File: config.mk
export PLATFORM = asap7
export DESIGN_NAME = linear_sequencer
export DESIGN_NICKNAME = d
export VERILOG_FILES = /design/src/rtl/linear_sequencer_pkg.sv /design/src/rtl/relu_vec.sv /design/src/rtl/linear_sequencer.sv
export SDC_FILE = /design/constraint.sdc
export NUM_CORES = 1
export LEC_CHECK = 0
export ABC_AREA = 1
export CAP_MARGIN = 20
export CORE_MARGIN = 1.5
export CORE_UTILIZATION = 38
export CORNER = TC
export DETAILED_ROUTE_END_ITERATION = 10
export DONT_BUFFER_PORTS = 1
export PLACE_DENSITY = 0.57
export SYNTH_ARGS = -nofsm -noshare
export SYNTH_HDL_FRONTEND = slang
export SYNTH_SLANG_ARGS = --single-unit
File: constraint.sdc
# times in ps, capacitances in fF
create_clock -name clk -period 388 [get_ports clk]
set_input_delay 77.6 -clock clk [delete_from_list [all_inputs] [get_ports clk]]
set_output_delay 77.6 -clock clk [all_outputs]
set_load 10 [all_outputs]
File: src/rtl/linear_sequencer_pkg.sv
// linear_sequencer_pkg: fp32 word, vector/matrix shapes and sequencer FSM states
package linear_sequencer_pkg;
    localparam int DEF_SIZE = 4;
    typedef logic [31:0] fp32_t;
    typedef fp32_t [DEF_SIZE-1:0] vec_t;
    typedef fp32_t [DEF_SIZE-1:0][DEF_SIZE-1:0] mat_t;
    typedef enum logic [2:0] {IDLE, LOAD, RUN, CAPTURE, CLEAR, FINISH} state_t;
endpackage

File: src/rtl/relu_vec.sv
// relu_vec: sign-bit ReLU over a vector of fp32 words (negatives and -0.0 become +0.0)
// ports: x = input vector, y = clamped vector
module relu_vec import linear_sequencer_pkg::*; #(
    parameter int SIZE = 4
) (
    input  fp32_t [SIZE-1:0] x,
    output fp32_t [SIZE-1:0] y
);
    for (genvar i = 0; i < SIZE; i++) begin : g_el
        assign y[i] = x[i][31] ? '0 : x[i];
    end
endmodule

File: src/rtl/linear_sequencer.sv
// linear_sequencer: chains up to MAX_LAYERS passes of an external linear engine,
// streaming each layer's weights from a 1-cycle-latency ROM and applying optional ReLU
// between passes.
// ports: clk/rst (async active-low); start/num_layers/relu_en/data_in = run request;
// busy/done/error/data_out = run status and result; w_rd_en/w_addr/w_rdata = weight ROM;
// eng_* = linear engine control, operands and result.
module linear_sequencer import linear_sequencer_pkg::*; #(
    parameter int SIZE       = 4,
    parameter int MAX_LAYERS = 8,
    parameter int TIMEOUT    = 1024,
    localparam int LW        = $clog2(MAX_LAYERS + 1),
    localparam int AW        = $clog2(MAX_LAYERS * SIZE * SIZE)
) (
    input  logic                          clk,
    input  logic                          rst,
    input  logic                          start,
    input  logic [LW-1:0]                 num_layers,
    input  logic                          relu_en,
    input  fp32_t [SIZE-1:0]              data_in,
    output logic                          busy,
    output logic                          done,
    output logic                          error,
    output fp32_t [SIZE-1:0]              data_out,
    output logic                          w_rd_en,
    output logic [AW-1:0]                 w_addr,
    input  fp32_t                         w_rdata,
    output logic                          eng_rst,
    output logic                          eng_enable,
    output fp32_t [SIZE-1:0]              eng_data_in,
    output fp32_t [SIZE-1:0][SIZE-1:0]    eng_weights,
    input  logic                          eng_done,
    input  fp32_t [SIZE-1:0]              eng_data_out
);
    localparam int N  = SIZE * SIZE;
    localparam int CW = $clog2(N + 1);
    localparam int TW = $clog2(TIMEOUT + 1);

    state_t             state, next;
    logic [LW-1:0]      layer, nl;
    logic               relu;
    fp32_t [SIZE-1:0]   work, relu_out;
    fp32_t [N-1:0]      wts;
    logic [CW-1:0]      lcnt;
    logic [TW-1:0]      tcnt;
    logic               valid_start, last_pass, timeout;

    relu_vec #(.SIZE(SIZE)) u_relu (.x(eng_data_out), .y(relu_out));

    assign valid_start = start && num_layers != '0 && num_layers <= LW'(MAX_LAYERS);
    assign last_pass   = layer == nl - LW'(1);
    assign timeout     = tcnt == TW'(TIMEOUT - 1);
    assign done        = state == FINISH;
    assign eng_data_in = work;
    // flat row-major [in][out] storage maps directly onto the 2-D packed port
    assign eng_weights = wts;
    assign w_addr      = w_rd_en ? AW'(layer) * AW'(N) + AW'(lcnt) : '0;

    always_ff @(posedge clk or negedge rst) begin
        if (!rst) state <= IDLE;
        else      state <= next;
    end

    always_comb begin
        next       = state;
        busy       = 1'b1;
        eng_rst    = 1'b0;
        eng_enable = 1'b0;
        w_rd_en    = 1'b0;
        case (state)
            IDLE: begin
                busy    = 1'b0;
                eng_rst = 1'b1;
                if (valid_start) next = LOAD;
            end
            // reads on lcnt 0..N-1, last word lands on lcnt N
            LOAD: begin
                w_rd_en = lcnt != CW'(N);
                if (lcnt == CW'(N)) next = RUN;
            end
            RUN: begin
                eng_enable = 1'b1;
                if (eng_done)     next = CAPTURE;
                else if (timeout) next = IDLE;
            end
            CAPTURE: next = CLEAR;
            // hold the engine in reset until its done flag has dropped
            CLEAR: begin
                eng_rst = 1'b1;
                if (!eng_done) next = layer < nl ? LOAD : FINISH;
            end
            FINISH: begin
                busy    = 1'b0;
                eng_rst = 1'b1;
                next    = IDLE;
            end
            default: next = IDLE;
        endcase
    end

    always_ff @(posedge clk or negedge rst) begin
        if (!rst) begin
            layer    <= '0;
            nl       <= '0;
            relu     <= 1'b0;
            work     <= '0;
            data_out <= '0;
            wts      <= '0;
            lcnt     <= '0;
            tcnt     <= '0;
            error    <= 1'b0;
        end else begin
            error <= (state == IDLE && start && !valid_start) || (state == RUN && !eng_done && timeout);
            lcnt  <= state == LOAD ? lcnt + CW'(1) : '0;
            tcnt  <= state == RUN ? tcnt + TW'(1) : '0;
            if (state == IDLE && valid_start) begin
                work  <= data_in;
                nl    <= num_layers;
                relu  <= relu_en;
                layer <= '0;
            end
            if (state == CAPTURE) begin
                work  <= relu && !last_pass ? relu_out : eng_data_out;
                layer <= layer + LW'(1);
            end
            // latched on entry so the result is valid alongside the done pulse
            if (next == FINISH) data_out <= work;
            for (int k = 0; k < N; k++)
                if (state == LOAD && lcnt == CW'(k + 1)) wts[k] <= w_rdata;
        end
    end
endmodule

File: asap7_excerpts/config.mk
# From asap7/config.mk (excerpt)
# The design's config.mk overrides what is set with ?=.
export DONT_USE_CELLS          = *x1p*_ASAP7* *xp*_ASAP7*
export DONT_USE_CELLS          += SDF* ICG*
export IO_PLACER_H             ?= M4
export IO_PLACER_V             ?= M5
export MIN_ROUTING_LAYER       ?= M2
export MIN_CLK_ROUTING_LAYER   ?= M4
export MAX_ROUTING_LAYER       ?= M7
File: asap7_excerpts/tech.lef
# From asap7/lef/asap7_tech_1x_201209.lef (excerpt)
LAYER M1
  TYPE ROUTING ;
  DIRECTION VERTICAL ;
  PITCH 0.036 ;
  WIDTH 0.018 ;
END M1
LAYER M2
  TYPE ROUTING ;
  DIRECTION HORIZONTAL ;
  WIDTH 0.018 ;
  PITCH 0.045 0.036 ;
END M2
LAYER M3
  TYPE ROUTING ;
  DIRECTION VERTICAL ;
  PITCH 0.036 ;
  WIDTH 0.018 ;
END M3
LAYER M4
  TYPE ROUTING ;
  DIRECTION HORIZONTAL ;
  PITCH 0.048 ;
  WIDTH 0.024 ;
END M4
LAYER M5
  TYPE ROUTING ;
  DIRECTION VERTICAL ;
  PITCH 0.048 ;
  WIDTH 0.024 ;
END M5
LAYER M6
  TYPE ROUTING ;
  DIRECTION HORIZONTAL ;
  PITCH 0.064 ;
  WIDTH 0.032 ;
END M6
LAYER M7
  TYPE ROUTING ;
  DIRECTION VERTICAL ;
  PITCH 0.064 ;
  WIDTH 0.032 ;
  TYPE ROUTING ;
  DIRECTION VERTICAL ;
END M7
# From asap7/lef/asap7sc7p5t_28_R_1x_220121a.lef (excerpt)
SITE asap7sc7p5t
  CLASS CORE ;
  SIZE 0.054 BY 0.270 ;
END asap7sc7p5t
File: asap7_excerpts/setRC.tcl
# From asap7/setRC.tcl (excerpt)
# kohm/um and fF/um, for estimates until the routed wires are extracted.
set_layer_rc -layer M2 -resistance 4.62311E-02 -capacitance 1.84542E-01
set_layer_rc -layer M3 -resistance 3.63251E-02 -capacitance 1.53955E-01
set_layer_rc -layer M4 -resistance 2.03083E-02 -capacitance 1.89434E-01
set_layer_rc -layer M5 -resistance 1.93005E-02 -capacitance 1.71593E-01
set_layer_rc -layer M6 -resistance 1.18619E-02 -capacitance 1.76146E-01
set_layer_rc -layer M7 -resistance 1.25311E-02 -capacitance 1.47030E-01
set_wire_rc -signal -resistance 3.23151E-02 -capacitance 1.73323E-01
set_wire_rc -clock -resistance 5.13971E-02 -capacitance 1.44549E-01
File: asap7_excerpts/cells.lib
/* Excerpt of the cell library that the flow read, with its values unchanged. Cells: for some kinds
   of gate, the type with the most instances after synthesis of run 1. Some cells of the worst setup
   path after synthesis of run 1 are included. Some of that path's arcs have their delay table, with
   only the index points near the path's slews and loads. Units and nominal conditions, the same in
   each file, are given once. Other cells, attributes and tables are omitted. */
/* asap7/lib/NLDM/asap7sc7p5t_AO_RVT_TT_nldm_211120.lib.gz */
library (asap7sc7p5t_AO_RVT_TT_nldm_211120) {
  delay_model : table_lookup;
  capacitive_load_unit (1,ff);
  leakage_power_unit : "1pW";
  time_unit : "1ps";
  voltage_unit : "1V";
  input_threshold_pct_fall : 50;
  input_threshold_pct_rise : 50;
  nom_temperature : 25;
  nom_voltage : 0.7;
  output_threshold_pct_fall : 50;
  output_threshold_pct_rise : 50;
  slew_lower_threshold_pct_fall : 10;
  slew_lower_threshold_pct_rise : 10;
  slew_upper_threshold_pct_fall : 90;
  slew_upper_threshold_pct_rise : 90;
  operating_conditions (PVT_0P7V_25C) {
    process : 1;
    temperature : 25;
    voltage : 0.7;
  }
  cell (AO21x1_ASAP7_75t_R) {
    area : 0.08748;
    leakage_power () {
      value : 121.333;
    }
    pin (Y) {
      direction : output;
      function : "(A1 * A2) + (B)";
    }
    pin (A1) {
      direction : input;
      capacitance : 0.556025;
    }
    pin (A2) {
      direction : input;
      capacitance : 0.57002;
    }
    pin (B) {
      direction : input;
      capacitance : 0.570737;
    }
  }
}
/* asap7/lib/NLDM/asap7sc7p5t_INVBUF_RVT_TT_nldm_220122.lib.gz */
library (asap7sc7p5t_INVBUF_RVT_TT_nldm_211120) {
  lu_table_template (delay_template_7x7_x1) {
    variable_1 : input_net_transition;
    variable_2 : total_output_net_capacitance;
  }
  cell (BUFx6f_ASAP7_75t_R) {
    area : 0.1458;
    pin (Y) {
      direction : output;
      function : "A";
      timing () {
        related_pin : "A";
        timing_sense : positive_unate;
        timing_type : combinational;
        cell_fall (delay_template_7x7_x1) {
          index_1 ("20, 40");
          index_2 ("2.88, 5.76, 11.52, 23.04");
          values ( \
            "21.2604, 23.4789, 27.2467, 33.9522", \
            "27.2737, 29.6023, 33.501, 40.2615" \
          );
        }
      }
    }
    pin (A) {
      direction : input;
      capacitance : 1.20287;
    }
  }
  cell (INVx1_ASAP7_75t_R) {
    area : 0.04374;
    leakage_power () {
      value : 51.1588;
    }
    pin (Y) {
      direction : output;
      function : "!A";
    }
    pin (A) {
      direction : input;
      capacitance : 0.619928;
    }
  }
  cell (INVx4_ASAP7_75t_R) {
    area : 0.08748;
    pin (Y) {
      direction : output;
      function : "!A";
      timing () {
        related_pin : "A";
        timing_sense : negative_unate;
        timing_type : combinational;
        cell_rise (delay_template_7x7_x1) {
          index_1 ("10, 20, 40");
          index_2 ("2.88, 5.76");
          values ( \
            "8.37148, 11.3026", \
            "11.1416, 14.9496", \
            "14.9641, 20.2065" \
          );
        }
      }
    }
    pin (A) {
      direction : input;
      capacitance : 2.33645;
    }
  }
}
/* asap7/lib/NLDM/asap7sc7p5t_SEQ_RVT_TT_nldm_220123.lib */
library (asap7sc7p5t_SEQ_RVT_TT_nldm_220123) {
  lu_table_template (delay_template_7x7) {
    variable_1 : input_net_transition;
    variable_2 : total_output_net_capacitance;
  }
  cell (DFFASRHQNx1_ASAP7_75t_R) {
    area : 0.37908;
    leakage_power () {
      value : 288.555;
    }
    pin (QN) {
      direction : output;
      function : "IQN";
      timing () {
        related_pin : "CLK";
        timing_sense : non_unate;
        timing_type : rising_edge;
        cell_fall (delay_template_7x7) {
          index_1 ("5, 10, 20");
          index_2 ("0.72, 1.44");
          values ( \
            "52.3163, 58.133", \
            "54.0278, 59.8579", \
            "57.3852, 63.2169" \
          );
        }
      }
    }
    pin (CLK) {
      direction : input;
      capacitance : 0.462899;
    }
    pin (D) {
      direction : input;
      capacitance : 0.561679;
    }
    pin (RESETN) {
      direction : input;
      capacitance : 0.73979;
    }
    pin (SETN) {
      direction : input;
      capacitance : 1.07945;
    }
    ff (IQN,IQNN) {
      clear : "!SETN";
      clocked_on : "CLK";
      next_state : "!D";
      preset : "!RESETN";
    }
  }
}
/* asap7/lib/NLDM/asap7sc7p5t_SIMPLE_RVT_TT_nldm_211120.lib.gz */
library (asap7sc7p5t_SIMPLE_RVT_TT_nldm_211120) {
  lu_table_template (delay_template_7x7_x1) {
    variable_1 : input_net_transition;
    variable_2 : total_output_net_capacitance;
  }
  cell (AND2x2_ASAP7_75t_R) {
    area : 0.08748;
    pin (Y) {
      direction : output;
      function : "(A * B)";
      timing () {
        related_pin : "A";
        timing_sense : positive_unate;
        timing_type : combinational;
        cell_rise (delay_template_7x7_x1) {
          index_1 ("10, 20");
          index_2 ("2.88, 5.76, 11.52");
          values ( \
            "24.452, 30.7625, 42.4974", \
            "26.7769, 33.0713, 44.8158" \
          );
        }
      }
    }
    pin (A) {
      direction : input;
      capacitance : 0.483326;
    }
    pin (B) {
      direction : input;
      capacitance : 0.526322;
    }
  }
  cell (AND3x4_ASAP7_75t_R) {
    area : 0.20412;
    pin (Y) {
      direction : output;
      function : "(A * B * C)";
      timing () {
        related_pin : "A";
        timing_sense : positive_unate;
        timing_type : combinational;
        cell_rise (delay_template_7x7_x1) {
          index_1 ("5, 10");
          index_2 ("2.88, 5.76");
          values ( \
            "25.2975, 29.5242", \
            "26.796, 30.8637" \
          );
        }
      }
    }
    pin (A) {
      direction : input;
      capacitance : 0.994911;
    }
    pin (B) {
      direction : input;
      capacitance : 0.952843;
    }
    pin (C) {
      direction : input;
      capacitance : 0.984791;
    }
  }
  cell (NOR2x1_ASAP7_75t_R) {
    area : 0.08748;
    leakage_power () {
      value : 82.0628;
    }
    pin (Y) {
      direction : output;
      function : "(!A * !B)";
    }
    pin (A) {
      direction : input;
      capacitance : 1.00136;
    }
    pin (B) {
      direction : input;
      capacitance : 1.01718;
    }
  }
}
======== Word level (Yosys, flattened, before mapping) ========
Cells that the tools add are included.
cells by class
  add/sub/neg operators ................... 5
  order comparisons ....................... 2
  equal/unequal tests ..................... 25
  mux-type cells .......................... 23
  reductions and logical operators ........ 33
operator list
  kind                     count
  $mux W128                3
  $mux W31                 4
  $eq A5 B4 Y1 const B     8
  $logic_and A1 B1 Y1      24
  $eq A5 B3 Y1 const B     4
  $mux W3                  6
  $pmux W3 S5              1
  $add A11 B1 Y11 const B  1
  $eq A11 B10 Y1 const B   1
  $mux W11                 1
  $eq A5 B2 Y1 const B     2
  $eq A3 B3 Y1 const B     3
  $mux W4                  2
  $add A7 B5 Y7            1
  $mux W7                  1
  $eq A3 B2 Y1 const B     2
  $add A5 B1 Y5 const B    1
  $eq A5 B1 Y1 const B     1
  $eq A5 B5 Y1 const B     1
  $mux W5                  1
  $ne A5 B5 Y1 const B     1
  $add A4 B1 Y4 const B    1
  $eq A4 B4 Y1             1
  $le A4 B4 Y1 const B     1
  11 further kinds         16
storage, ports and cells
  register bits ........................... 797
  input port bits ......................... 297
  word-level logic and storage cells ...... 119

======== Longest topological paths before layout ========
Gate-level depths: netlist of run 1.
  word-level depth ........................ 6
  depth in mapped cells ................... 11
  mapped depth without buffers ............ 9

======== By module ========
Synthesis of run 1 repeated with hierarchy kept, for this count alone.
unflattened totals
  cells, all modules ...................... 4634
  area total of the unflattened synthesis .. 622.172 um^2
by module, submodules not included
  module            times used  cells each  area each (um^2)
  linear_sequencer  1           4369        603.816
  relu_vec          1           265         18.356

======== Worst setup path before layout of run 1 ========
OpenSTA, ideal clock, no wires.
  path type ............................... reg2out
  from .................................... reg state[0]
  to ...................................... out w_addr[4]
  arrival time ............................ 260.2 ps
  slack ................................... 50.2 ps
  cell stages (with the launch flop) ...... 7
  cells stage by stage .................... DFFASRHQNx1 > BUFx6f > INVx4 > AND3x4 > BUFx3 > AND2x2 > AND3x1
between the ends
  word-level cells in the longest chain between the ends .. 3
RTL lines
  item                    RTL line                RTL
  start, declared         linear_sequencer.sv:38  state_t state, next;
  start signal, assigned  linear_sequencer.sv:60  else state <= next;
  $eq A3 B1 Y1            linear_sequencer.sv:69  case (state)
  $mux W1                 linear_sequencer.sv:69
  via w_rd_en             linear_sequencer.sv:24  output logic w_rd_en,
  $mux W7                 linear_sequencer.sv:56  assign w_addr = w_rd_en ? AW'(layer) * AW'(N) + AW'(lcnt) : '0;
  end, declared           linear_sequencer.sv:25  output logic [AW-1:0] w_addr,
The timed path passes the listed nets, and every way through them passes these cells.

======== Final worst setup path of run 1 ========
  from .................................... reg lcnt[0]
  to ...................................... out w_addr[5]
between the ends
  word-level cells in the longest chain between the ends .. 3
  elaborated cells between the ends (all ways) .. 4
  those cells by class .................... 1 x add/sub; 1 x eq/ne; 2 x mux
RTL lines
  item                                                   RTL line                 RTL
  start, declared                                        linear_sequencer.sv:43   logic [CW-1:0] lcnt;
  start signal, assigned                                 linear_sequencer.sv:113  lcnt <= state == LOAD ? lcnt + CW'(1) : '0;
  branches (longest 2 deep; another with $add A7 B5 Y7)  n/a
  $mux W7 *                                              linear_sequencer.sv:56
Every way passes the cells marked *.

======== Cells and area after synthesis of run 1, for the excerpt's cell types ========
instances and area
  cell              count  area of all instances (um^2)
  INVx1             836    36.567
  DFFASRHQNx1       797    302.127
  NOR2x1            619    54.150
  AO21x1            459    40.153
  AND2x2            27     2.362
  AND3x4            23     4.695
  BUFx6f            20     2.916
  INVx4             1      0.087
  other types (26)  1237   135.142
  all cells         4019   578.199

======== Slew, load and delay along the worst setup path after synthesis of run 1 ========
OpenSTA, ideal clock, no wires.
start of the path
  path type ............................... reg2out
  clock arrival at the launching flip-flop .. 0.0 ps
arc by arc
  cell         pins       transitions   input transition (ps)  fanout  load capacitance (fF)  cell delay (ps)
  DFFASRHQNx1  CLK to QN  rise to fall  0.0                    1       1.20                   54.5
  BUFx6f       A to Y     fall to fall  25.6                   8       7.09                   26.1
  INVx4        A to Y     fall to rise  13.1                   3       2.51                   8.8
  AND3x4       A to Y     rise to rise  9.4                    5       3.90                   28.1
  BUFx3        A to Y     rise to rise  17.4                   10      5.29                   25.5
  AND2x2       A to Y     rise to rise  19.8                   4       11.51                  44.7
  AND3x1       A to Y     rise to rise  54.8                   1       10.00                  72.6
end of the path
  arrival time ............................ 260.2 ps
  required time ........................... 310.4 ps
  slack ................................... 50.2 ps

==> impl_metrics.env, run 1 <==
export IMPL_violations="max-slew violations, negative setup slack"
export IMPL_leakage_nw=429.9
export IMPL_max_slew_margin_pct=-10.46
export IMPL_portBuffers=0
export IMPL_avgRoutedWirePerCell_um=3.204
export IMPL_drt_iter0_markers=1046
export IMPL_vdd_drop_max_mv=8.098
export IMPL_crit_type="register to output port"
export IMPL_synth_warnings=1
export IMPL_start_util_pct=38.14
export IMPL_ys_flop_type="DFFASRHQNx1"
export IMPL_antenna_left=0
export IMPL_synth_most_common_cell="INVx1"
export IMPL_first_pass_iters=5
export IMPL_synth_seq_cells=797
export IMPL_drc=0
export IMPL_die_h_um=42.01
export IMPL_max_freq_mhz=2563
export IMPL_synth_seq_area_share_pct=52.25
export IMPL_root_buffer="BUFx8"
export IMPL_grt_overflow=0
export IMPL_clock_sinks=797
export IMPL_hp_class="primary input to register"
export IMPL_avgSynthCellArea_um2=0.1439
export IMPL_skew_ps=10.24
export IMPL_synthCells=4019
export IMPL_final_layout_size_suffix_gt1_share_pct=16.26
export IMPL_design_die_area_mm2=0.001765
export IMPL_outcome="finished with violations"
export IMPL_period_needed_ps=390.1
export IMPL_setup_violations=1
export IMPL_switching_share_pct=54.87
export IMPL_viasPerCell=7.389
export IMPL_synth_area_um2=578.2
export IMPL_grt_first_pass_wirelength_mm=24.58
export IMPL_pwr_share_seq_pct=29.4
export IMPL_worst_pin_slew_ps=353.5
export IMPL_netlist_top_cells_area="DFFASRHQNx1 52%, NOR2x1 9.4%, AO21x1 6.9%, INVx1 6.3%, AOI21x1 5.3%"
export IMPL_switchingPower_w=0.008354
export IMPL_cap_violations=0
export IMPL_comb_power_share_pct=57.9
export IMPL_synth_common_cells="836 x INVx1, 797 x DFFASRHQNx1, 619 x NOR2x1, 459 x AO21x1, 262 x AOI21x1"
export IMPL_p_total_w=0.01522
export IMPL_start_kind="register"
export IMPL_grt_max_degree=96
export IMPL_cp_max_fo=4
export IMPL_cts_made_buffers=47
export IMPL_stdcell_count=5544
export IMPL_clock_path_buffers=3
export IMPL_core_region_area_mm2=0.001516
export IMPL_clkTransAtPathRegs_ps=17
export IMPL_nets=5442
export IMPL_pwr_share_clk_pct=12.7
export IMPL_setup_tns_ps=-2.124
export IMPL_dr_total_vias=40970
export IMPL_gp_congestion=0.6249
export IMPL_synth_distinct_cells=34
export IMPL_htree_levels=2
export IMPL_async_flop_share_pct=100.0
export IMPL_antenna_cells_inserted=0
export IMPL_synth_largest_area_cell="DFFASRHQNx1"
export IMPL_first_global_vias=34730
export IMPL_hold_slack_ps=6.699
export IMPL_finalWirelength_mm=17.76
export IMPL_cellPowerDensity_mw_per_mm2=23030
export IMPL_post_route_util_pct=43.61
export IMPL_cp_end_kind="output port"
export IMPL_fp_dieW_um=42.01
export IMPL_rows=144
export IMPL_cts_tree="built"
export IMPL_p_int_w=0.006870
export IMPL_fin_crit_sh_pct=100.5
export IMPL_hpwlAfterDp_mm=13.11
export IMPL_grt_use_total_pct=11.54
export IMPL_rsz0062_at_grt="true"
export IMPL_cp_arrival_ps=313
export IMPL_synth_top_area_share_pct=52.25
export IMPL_critPathRequiredTime_ps=310
export IMPL_area_delta_synth_final_pct=14.32
export IMPL_insertion_delay_ps=104
export IMPL_hold_viol_final=0
export IMPL_ios=1078
export IMPL_slew_violations=45
export IMPL_setup_ws_ps=-2.124
export IMPL_place_inst=5000
export IMPL_fillCellCount=7534
==> cell families after synthesis <==
family                 share of synthesized area, %
other                                      0.007565
AND/OR/NAND/NOR                               16.44
XOR/XNOR                                     0.1664
buffers and inverters                         12.30
flip-flops                                    52.25
AO/OA/AOI/OAI                                 18.83
==> state kept, by name (all words and copies together) (netlist names) <==
signal	cells
layer	4
eng_data_in	128
data_out	128
state	3
relu	1
error	1
nl	4
eng_weights	512
lcnt	5
tcnt	11
==> per-layer routing <==
layer  vias to the layer above  global-route usage, %  wire (um)
M1                       13880                      -          -
M2                       22930                  26.65       6291
M3                        3499                  20.38       7494
M4                         651                  7.079       2999
M5                          10                  3.381        975
M6                           0                      0          0
M7                           -                      0          0
==> power by group through the flow <==
| stage | clock network, W | logic, W | registers [W] |
|---|---|---|---|
| CTS | 0.00196 | 0.00880 | 0.00447 |
| global route | 0.00202 | 0.00908 | 0.00453 |
| global placement | 0 | 0.00830 | 0.00452 |
| finish | 0.00194 | 0.00881 | 0.00448 |
| floorplan | 0 | 0.00770 | 0.00437 |
| detailed placement | 0 | 0.00833 | 0.00452 |
==> cell type report <==
class	count	area [um2]	area share, %
flip-flops and latches	797	302.1	45.71
multi-input cells	2077	205.3	31.05
repair buffers	583	50.34	7.616
inverters	842	37.08	5.609
tie cells	797	34.86	5.274
clock buffers	75	18.90	2.859
well taps	361	10.53	1.593
clock inverters	12	1.895	0.2867
==> critical path, stage by stage, from the launching register on <==
cell,delay [ps]
DFFASRHQNx1,69
NAND2x1,18
OR3x2,40
AND2x4,23
OA211x2,54
==> placed cells by master (no fill, tap or decap), types with 2 or more instances in the layout <==
cell	n
AND2x2	21
BUFx6f	55
BUFx24	4
AOI21x1	262
BUFx10	18
NOR2x1	619
INVx3	5
DFFASRHQNx1	797
INVx5	4
AO21x1	458
AND3x4	23
NAND2x1	57
INVx2	8
OR4x1	128
TIEHIx1	797
OAI21x1	261
OA21x2	37
AND4x1	4
OR2x2	2
INVx1	830
BUFx8	13
AND2x4	10
XOR2x2	5
BUFx16f	43
BUFx3	75
AO21x2	36
NOR2x2	23
INVx4	3
BUFx2	445
BUFx4f	3
AND3x1	123
==> stage by stage <==
stage,setup slack (ps),area [um2]
after floorplan,50.17,613.0
after global placement,43.52,605.4
after detailed placement,38.20,605.4
after CTS,-19.50,659.5
after global routing,-23.54,661.0
final,-2.124,661.0
==> timing repair <==
| item | in CTS | in global routing |
|---|---|---|
| hold buffers | 437 | 0 |
| endpoints found under the hold margin | 736 | 0 |
| gates resized for setup | 15 | 12 |
| pin swaps | 7 | 7 |
| setup endpoints to repair | 11 | 90 |
| setup buffers | 10 | 9 |
==> worst paths after layout <==
kind / startpoint / end / slack, ps / cells after the start
max reg2reg: state[0] / data_out[124] / 7 / 9
min reg2reg: tcnt[7] / tcnt[7] / 60 / 1
max: lcnt[0] / w_addr[5] / -2 / 4
max in group asynchronous: rst / eng_data_in[61] / 138 / 5
min in group asynchronous: rst / eng_weights[152] / 41 / 4
min: w_rdata[14] / eng_weights[462] / 7 / 3
Note: power is estimated with default switching activity, not from simulation.
==> run 2: changes to the inputs <==
--- a/config.mk
+++ b/config.mk
@@ -7,12 +7,12 @@
 export LEC_CHECK = 0
 export ABC_AREA = 1
 export CAP_MARGIN = 20
-export CORE_MARGIN = 1.5
-export CORE_UTILIZATION = 38
+export CORE_AREA = 1.5 1.5 35.5 35.7
 export CORNER = TC
 export DETAILED_ROUTE_END_ITERATION = 10
+export DIE_AREA = 0 0 37 37.2
 export DONT_BUFFER_PORTS = 1
-export PLACE_DENSITY = 0.57
+export PLACE_DENSITY = 0.7
 export SYNTH_ARGS = -nofsm -noshare
 export SYNTH_HDL_FRONTEND = slang
 export SYNTH_SLANG_ARGS = --single-unit
==> impl_metrics.env, run 2 (synthesis gave the netlist of run 1 again) <==
export IMPL_outcome="finished with violations"
export IMPL_violations="max-slew violations, negative setup slack"
export IMPL_max_freq_mhz=2517
export IMPL_cts_tree="built"
export IMPL_rr_endpoint="eng_data_in[85]"
export IMPL_hold_end="error"
export IMPL_drt_iter0_markers=1203
export IMPL_hold_viol_final=0
export IMPL_hp_class="primary input to register"
export IMPL_first_pass_iters=4
export IMPL_grt_max_degree=242
export IMPL_viasPerCell=7.534
export IMPL_avgRoutedWirePerCell_um=3.156
export IMPL_htree_levels=2
export IMPL_regToRegSetupSlack_ps=-5
export IMPL_worst_pin_slew_ps=337.5
export IMPL_portBuffers=0
export IMPL_start_kind="primary input"
export IMPL_ios=1078
export IMPL_grt_first_pass_wirelength_mm=24.14
export IMPL_place_inst=4921
export IMPL_leakage_nw=424.3
export IMPL_cap_violations=0
export IMPL_root_buffer="BUFx8"
export IMPL_cp_max_fo=162
export IMPL_rows=126
export IMPL_die_h_um=37.20
export IMPL_drc=0
export IMPL_antenna_cells_inserted=0
export IMPL_nets=5403
export IMPL_grt_overflow=0
export IMPL_fp_dieW_um=37
export IMPL_vdd_drop_max_mv=7.685
export IMPL_final_common_cell="INVx1"
export IMPL_skew_ps=13.13
export IMPL_cts_made_buffers=44
export IMPL_clock_sinks=797
export IMPL_antenna_left=0
export IMPL_r2r_cells=6
export IMPL_cp_arrival_ps=523
export IMPL_finalWirelength_mm=17.22
export IMPL_design_die_area_mm2=0.001376
export IMPL_first_global_vias=35260
export IMPL_final_layout_size_suffix_gt1_share_pct=15.58
export IMPL_clock_path_buffers=3
export IMPL_crit_type="primary input to async pin"
export IMPL_reg2reg_from="state[1]"
export IMPL_critPathRequiredTime_ps=513
export IMPL_wl_m2_mm=5.001
export IMPL_area_delta_synth_final_pct=13.40
export IMPL_dr_total_vias=41120
export IMPL_m3_length_mm=7.875
export IMPL_max_slew_margin_pct=-5.455
export IMPL_dr_wl_m4_mm=3.303
export IMPL_setup_ws_ps=-9.294
export IMPL_fin_crit_sh_pct=102.4
export IMPL_gp_congestion=0.6413
export IMPL_largest_reg_flops=512
export IMPL_final_cell_mix="831 x INVx1, 797 x DFFASRHQNx1, 797 x TIEHIx1"
export IMPL_insertion_delay_ps=107
export IMPL_preCtsSetupSlack_ps=37.17
export IMPL_clkTransAtPathRegs_ps=18
export IMPL_hp_start="start"
export IMPL_start_util_pct=50.04
export IMPL_hpwlAfterDp_mm=12.59
export IMPL_slew_violations=24
export IMPL_setup_violations=42
export IMPL_cellPowerDensity_mw_per_mm2=22650
export IMPL_cp_end_kind="async pin"
export IMPL_rsz0062_at_grt="true"
export IMPL_grt_use_total_pct=14.39
export IMPL_core_region_area_mm2=0.001156
export IMPL_holdPathStages=3
export IMPL_stdcell_count=5457
export IMPL_period_needed_ps=397.3
==> run 2: cell types whose count changed in the layout (fill, tap and decap cells not counted), sizes merged <==
cell / change
CKINVDC: -1
INV: +7
BUF: -48
==> run 2: what timing repair did <==
action / 4_1_cts / 5_1_grt
endpoints found under the hold margin: 788 / 9
setup buffers: 7 / 11
setup endpoints to repair: 9 / 53
hold buffers: 430 / 2
pin swaps: 3 / 7
==> run 2: how the worst max path moves through the flow <==
stage | start | cells past startpoint | slack [ps] | endpoint
3_5_place_dp | state[0] | 8 | 37 | data_out[76]
3_3_place_gp | layer[1] | 9 | 43 | data_out[0]
6_report | rst | 5 | -9 | data_out[28]
2_1_floorplan | state[0] | 6 | 50 | w_addr[4]
4_1_cts | lcnt[1] | 4 | -24 | w_addr[5]
5_1_grt | lcnt[0] | 4 | -22 | w_addr[5]
==> run 2: metal layers <==
layer	share of wire [%]	global-route usage [%]	up-vias
M1	-	-	13800
M2	29	30.05	22490
M3	46	27.71	4063
M4	19	8.971	742
M5	5.7	4.374	20
M6	0.19	0.2577	8
M7	0.18	0.2244	-
==> run 2: through the flow <==
step / setup TNS, ps / total power, W / instance area [um2] / util (%) / hold WS (ps)
after CTS: -54.21 / 0.01478 / 651.8 / 56.41 / 0.8891
after detailed placement: 0 / 0.01282 / 601.3 / 52.04 / 60.63
after floorplan: 0 / 0.01208 / 613.0 / - / 56.44
after global routing: -53.62 / 0.01521 / 655.7 / 56.75 / 0.7442
final: -210.0 / 0.01485 / 655.7 / 56.75 / 8.093
after global placement: 0 / 0.01277 / 601.3 / 52.04 / 60.00
==> run 2: critical path, cell delays in order <==
cell	delay, ps
BUFx2	13
BUFx2	22
BUFx8	44
BUFx24	64
BUFx24	81
==> run 2: final cells by class <==
class	instances	area [um2]
tap	316	9.215
clock buffer	63	15.94
inverter	842	37.05
sequential	797	302.1
clock inverter	18	2.245
multi-input combinational	2077	205.3
fill	5807	499.8
timing repair buffer	547	48.95
tie	797	34.86
==> run 2: power by group <==
part           total (W)  switching (W)  internal, W
registers        0.00439       0.000682      0.00371
logic            0.00868        0.00665      0.00203
clock network    0.00177       0.000892     0.000882
==> run 3: changes to the inputs <==
--- a/config.mk
+++ b/config.mk
@@ -7,12 +7,14 @@
 export LEC_CHECK = 0
 export ABC_AREA = 1
 export CAP_MARGIN = 20
-export CORE_AREA = 1.5 1.5 35.5 35.7
+export CORE_AREA = 1.5 1.5 35.7 35.9
 export CORNER = TC
 export DETAILED_ROUTE_END_ITERATION = 10
-export DIE_AREA = 0 0 37 37.2
+export DIE_AREA = 0 0 37.2 37.4
 export DONT_BUFFER_PORTS = 1
-export PLACE_DENSITY = 0.7
+export PLACE_DENSITY = 0.71
 export SYNTH_ARGS = -nofsm -noshare
 export SYNTH_HDL_FRONTEND = slang
+export SYNTH_HIERARCHICAL = 1
+export SYNTH_MINIMUM_KEEP_SIZE = 0
 export SYNTH_SLANG_ARGS = --single-unit
==> impl_metrics.env, run 3 <==
export IMPL_synth_most_common_cell="INVx1"
export IMPL_clkTransAtPathRegs_ps=25
export IMPL_antenna_left=0
export IMPL_core_region_area_mm2=0.001163
export IMPL_synth_largest_area_cell="DFFASRHQNx1"
export IMPL_netlist_top_cells_area="DFFASRHQNx1 49%, OAI21x1 9.7%, INVx1 8.3%, NAND2x1 8.0%, NOR2x1 7.0%"
export IMPL_insertion_delay_ps=109
export IMPL_max_slew_margin_pct=-118.1
export IMPL_slew_violations=263
export IMPL_first_global_vias=38310
export IMPL_htree_levels=2
export IMPL_rr_endpoint="eng_data_in[79]"
export IMPL_grt_max_degree=182
export IMPL_grt_use_total_pct=15.36
export IMPL_antenna_cells_inserted=0
export IMPL_start_util_pct=53.50
export IMPL_fp_dieW_um=37.20
export IMPL_post_route_util_pct=61.11
export IMPL_setup_violations=114
export IMPL_largest_reg_flops=512
export IMPL_avgRoutedWirePerCell_um=3.009
export IMPL_cts_made_buffers=44
export IMPL_hold_end="error"
export IMPL_gp_congestion=0.6254
export IMPL_nets=6072
export IMPL_holdPathStages=4
export IMPL_final_cell_mix="1,181 x INVx1, 797 x DFFASRHQNx1, 797 x TIEHIx1"
export IMPL_synth_top_area_share_pct=48.56
export IMPL_critPathRequiredTime_ps=519
export IMPL_dr_total_vias=44680
export IMPL_rsz0062_at_grt="true"
export IMPL_synth_seq_area_share_pct=48.56
export IMPL_r2r_cells=10
export IMPL_clock_path_buffers=3
export IMPL_multi_input_area_um2=237.7
export IMPL_cts_tree="built"
export IMPL_root_buffer="BUFx8"
export IMPL_hold_viol_final=0
export IMPL_first_pass_iters=4
export IMPL_period_needed_ps=414.5
export IMPL_finalWirelength_mm=18.43
export IMPL_reg2reg_from="state[1]"
export IMPL_violations="max-slew violations, negative setup slack"
export IMPL_preCtsSetupSlack_ps=8.826
export IMPL_regToRegSetupSlack_ps=-9
export IMPL_avgSynthCellArea_um2=0.1343
export IMPL_crit_type="primary input to async pin"
export IMPL_async_flop_share_pct=100.0
export IMPL_leakage_nw=497.3
export IMPL_clock_sinks=797
export IMPL_drc=0
export IMPL_cp_end_kind="async pin"
export IMPL_outcome="finished with violations"
export IMPL_cap_violations=0
export IMPL_die_h_um=37.40
export IMPL_max_freq_mhz=2412
export IMPL_ios=1078
export IMPL_hp_start="eng_done"
export IMPL_viasPerCell=7.294
export IMPL_grt_overflow=0
export IMPL_seqCellArea_um2=302.1
export IMPL_synth_seq_cells=797
export IMPL_final_layout_size_suffix_gt1_share_pct=13.43
export IMPL_cp_max_fo=181
export IMPL_fillCellCount=5996
export IMPL_cp_arrival_ps=545
export IMPL_setup_ws_ps=-26.52
export IMPL_ys_flop_type="DFFASRHQNx1"
export IMPL_hpwlAfterDp_mm=13.57
export IMPL_hp_class="primary input to register"
export IMPL_grt_first_pass_wirelength_mm=25.86
export IMPL_start_kind="primary input"
export IMPL_final_common_cell="INVx1"
export IMPL_synth_warnings=33
export IMPL_fin_crit_sh_pct=106.8
export IMPL_p_total_w=0.01496
export IMPL_area_delta_synth_final_pct=14.22
export IMPL_skew_ps=14.15
export IMPL_portBuffers=0
export IMPL_design_die_area_mm2=0.001391
export IMPL_drt_iter0_markers=1159
export IMPL_worst_pin_slew_ps=698.0
export IMPL_cellPowerDensity_mw_per_mm2=21050
export IMPL_synth_area_um2=622.2
export IMPL_synthCells=4634
export IMPL_rows=126
export IMPL_synth_distinct_cells=31
export IMPL_vdd_drop_max_mv=7.316
export IMPL_synth_common_cells="1,185 x INVx1, 797 x DFFASRHQNx1, 571 x NAND2x1, 518 x OAI21x1, 501 x NOR2x1"
-- run 3: cell count changes after synthesis, sizes merged, moves of 22 or more --
cell	previous run	this run
AO21	494	236
NAND3	1	128
NOR2	642	501
OR4	128	1
BUF	302	324
INV	842	1187
AND3	146	36
OAI21	261	518
NAND2	57	573
-- run 3: worst max path at each step --
stage | start | endpoint | slack [ps] | depth (start not counted)
after floorplan | state[0] | eng_rst | 12 | 5
after global placement | state[0] | eng_weights[302] | 14 | 9
after detailed placement | state[0] | eng_weights[290] | 9 | 9
after CTS | lcnt[1] | w_addr[5] | -17 | 5
after global routing | state[0] | w_addr[5] | -21 | 6
final | rst | eng_weights[405] | -27 | 3
-- run 3: cell type report --
type / count / share of cell area (%)
Multi-Input combinational cell: 2324 / 33.45
Sequential cell: 797 / 42.52
Clock buffer: 64 / 2.318
Clock inverter: 17 / 0.3344
Inverter: 1187 / 7.329
Tap cell: 316 / 1.297
Timing Repair Buffer: 620 / 7.823
Tie cell: 801 / 4.930
-- run 3: cells by family after synthesis --
| family | Yosys count | share of synthesized area (%) |
|---|---|---|
| AO/OA/AOI/OAI | 1057 | 18.62 |
| XOR/XNOR | 5 | 0.1312 |
| adder cells (fa/ha/maj) | 1 | 0.02109 |
| buffers and inverters | 1511 | 13.33 |
| flip-flops | 797 | 48.56 |
| other | 2 | 0.01406 |
| AND/OR/NAND/NOR | 1261 | 19.32 |
-- run 3: routing by layer --
layer | global-route usage (%) | vias to the layer above | wire length (um)
M7 | 0 | - | 0
M1 | - | 15140 | -
M6 | 0.3048 | 8 | 40
M2 | 32.94 | 24410 | 5342
M5 | 5.009 | 16 | 1166
M3 | 29.26 | 4343 | 8339
M4 | 8.802 | 768 | 3541
-- run 3: power breakdown --
part | switching (W) | internal, W
clock network | 0.000897 | 0.000913
logic | 0.00675 | 0.00177
registers | 0.000810 | 0.00382
total | 0.00846 | 0.00650
-- run 3: worst max-delay path, stage by stage --
cell and delay, ps:
BUFx2 33, BUFx24 43, BUFx24 98
-- run 3: what timing repair did --
| item | 4_1_cts | 5_1_grt |
|---|---|---|
| pin swaps | 9 | 10 |
| hold endpoints to repair | 812 | 0 |
| setup buffers | 13 | 15 |
| gates cloned | 0 | 4 |
| hold buffers | 451 | 0 |
| endpoints found under the setup margin | 10 | 97 |
-- run 3: stage by stage --
stage / hold WS [ps] / instance area (um2) / std cells / TNS (ps)
2_1_floorplan: 54.80 / 657.1 / 5433 / 0
3_3_place_gp: 56.31 / 653.0 / 5562 / 0
3_5_place_dp: 56.51 / 653.0 / 5562 / 0
4_1_cts: 0.07844 / 706.7 / 6107 / -18.32
5_1_grt: 0.9474 / 710.6 / 6126 / -84.11
6_report: 6.780 / 710.6 / 6126 / -1959
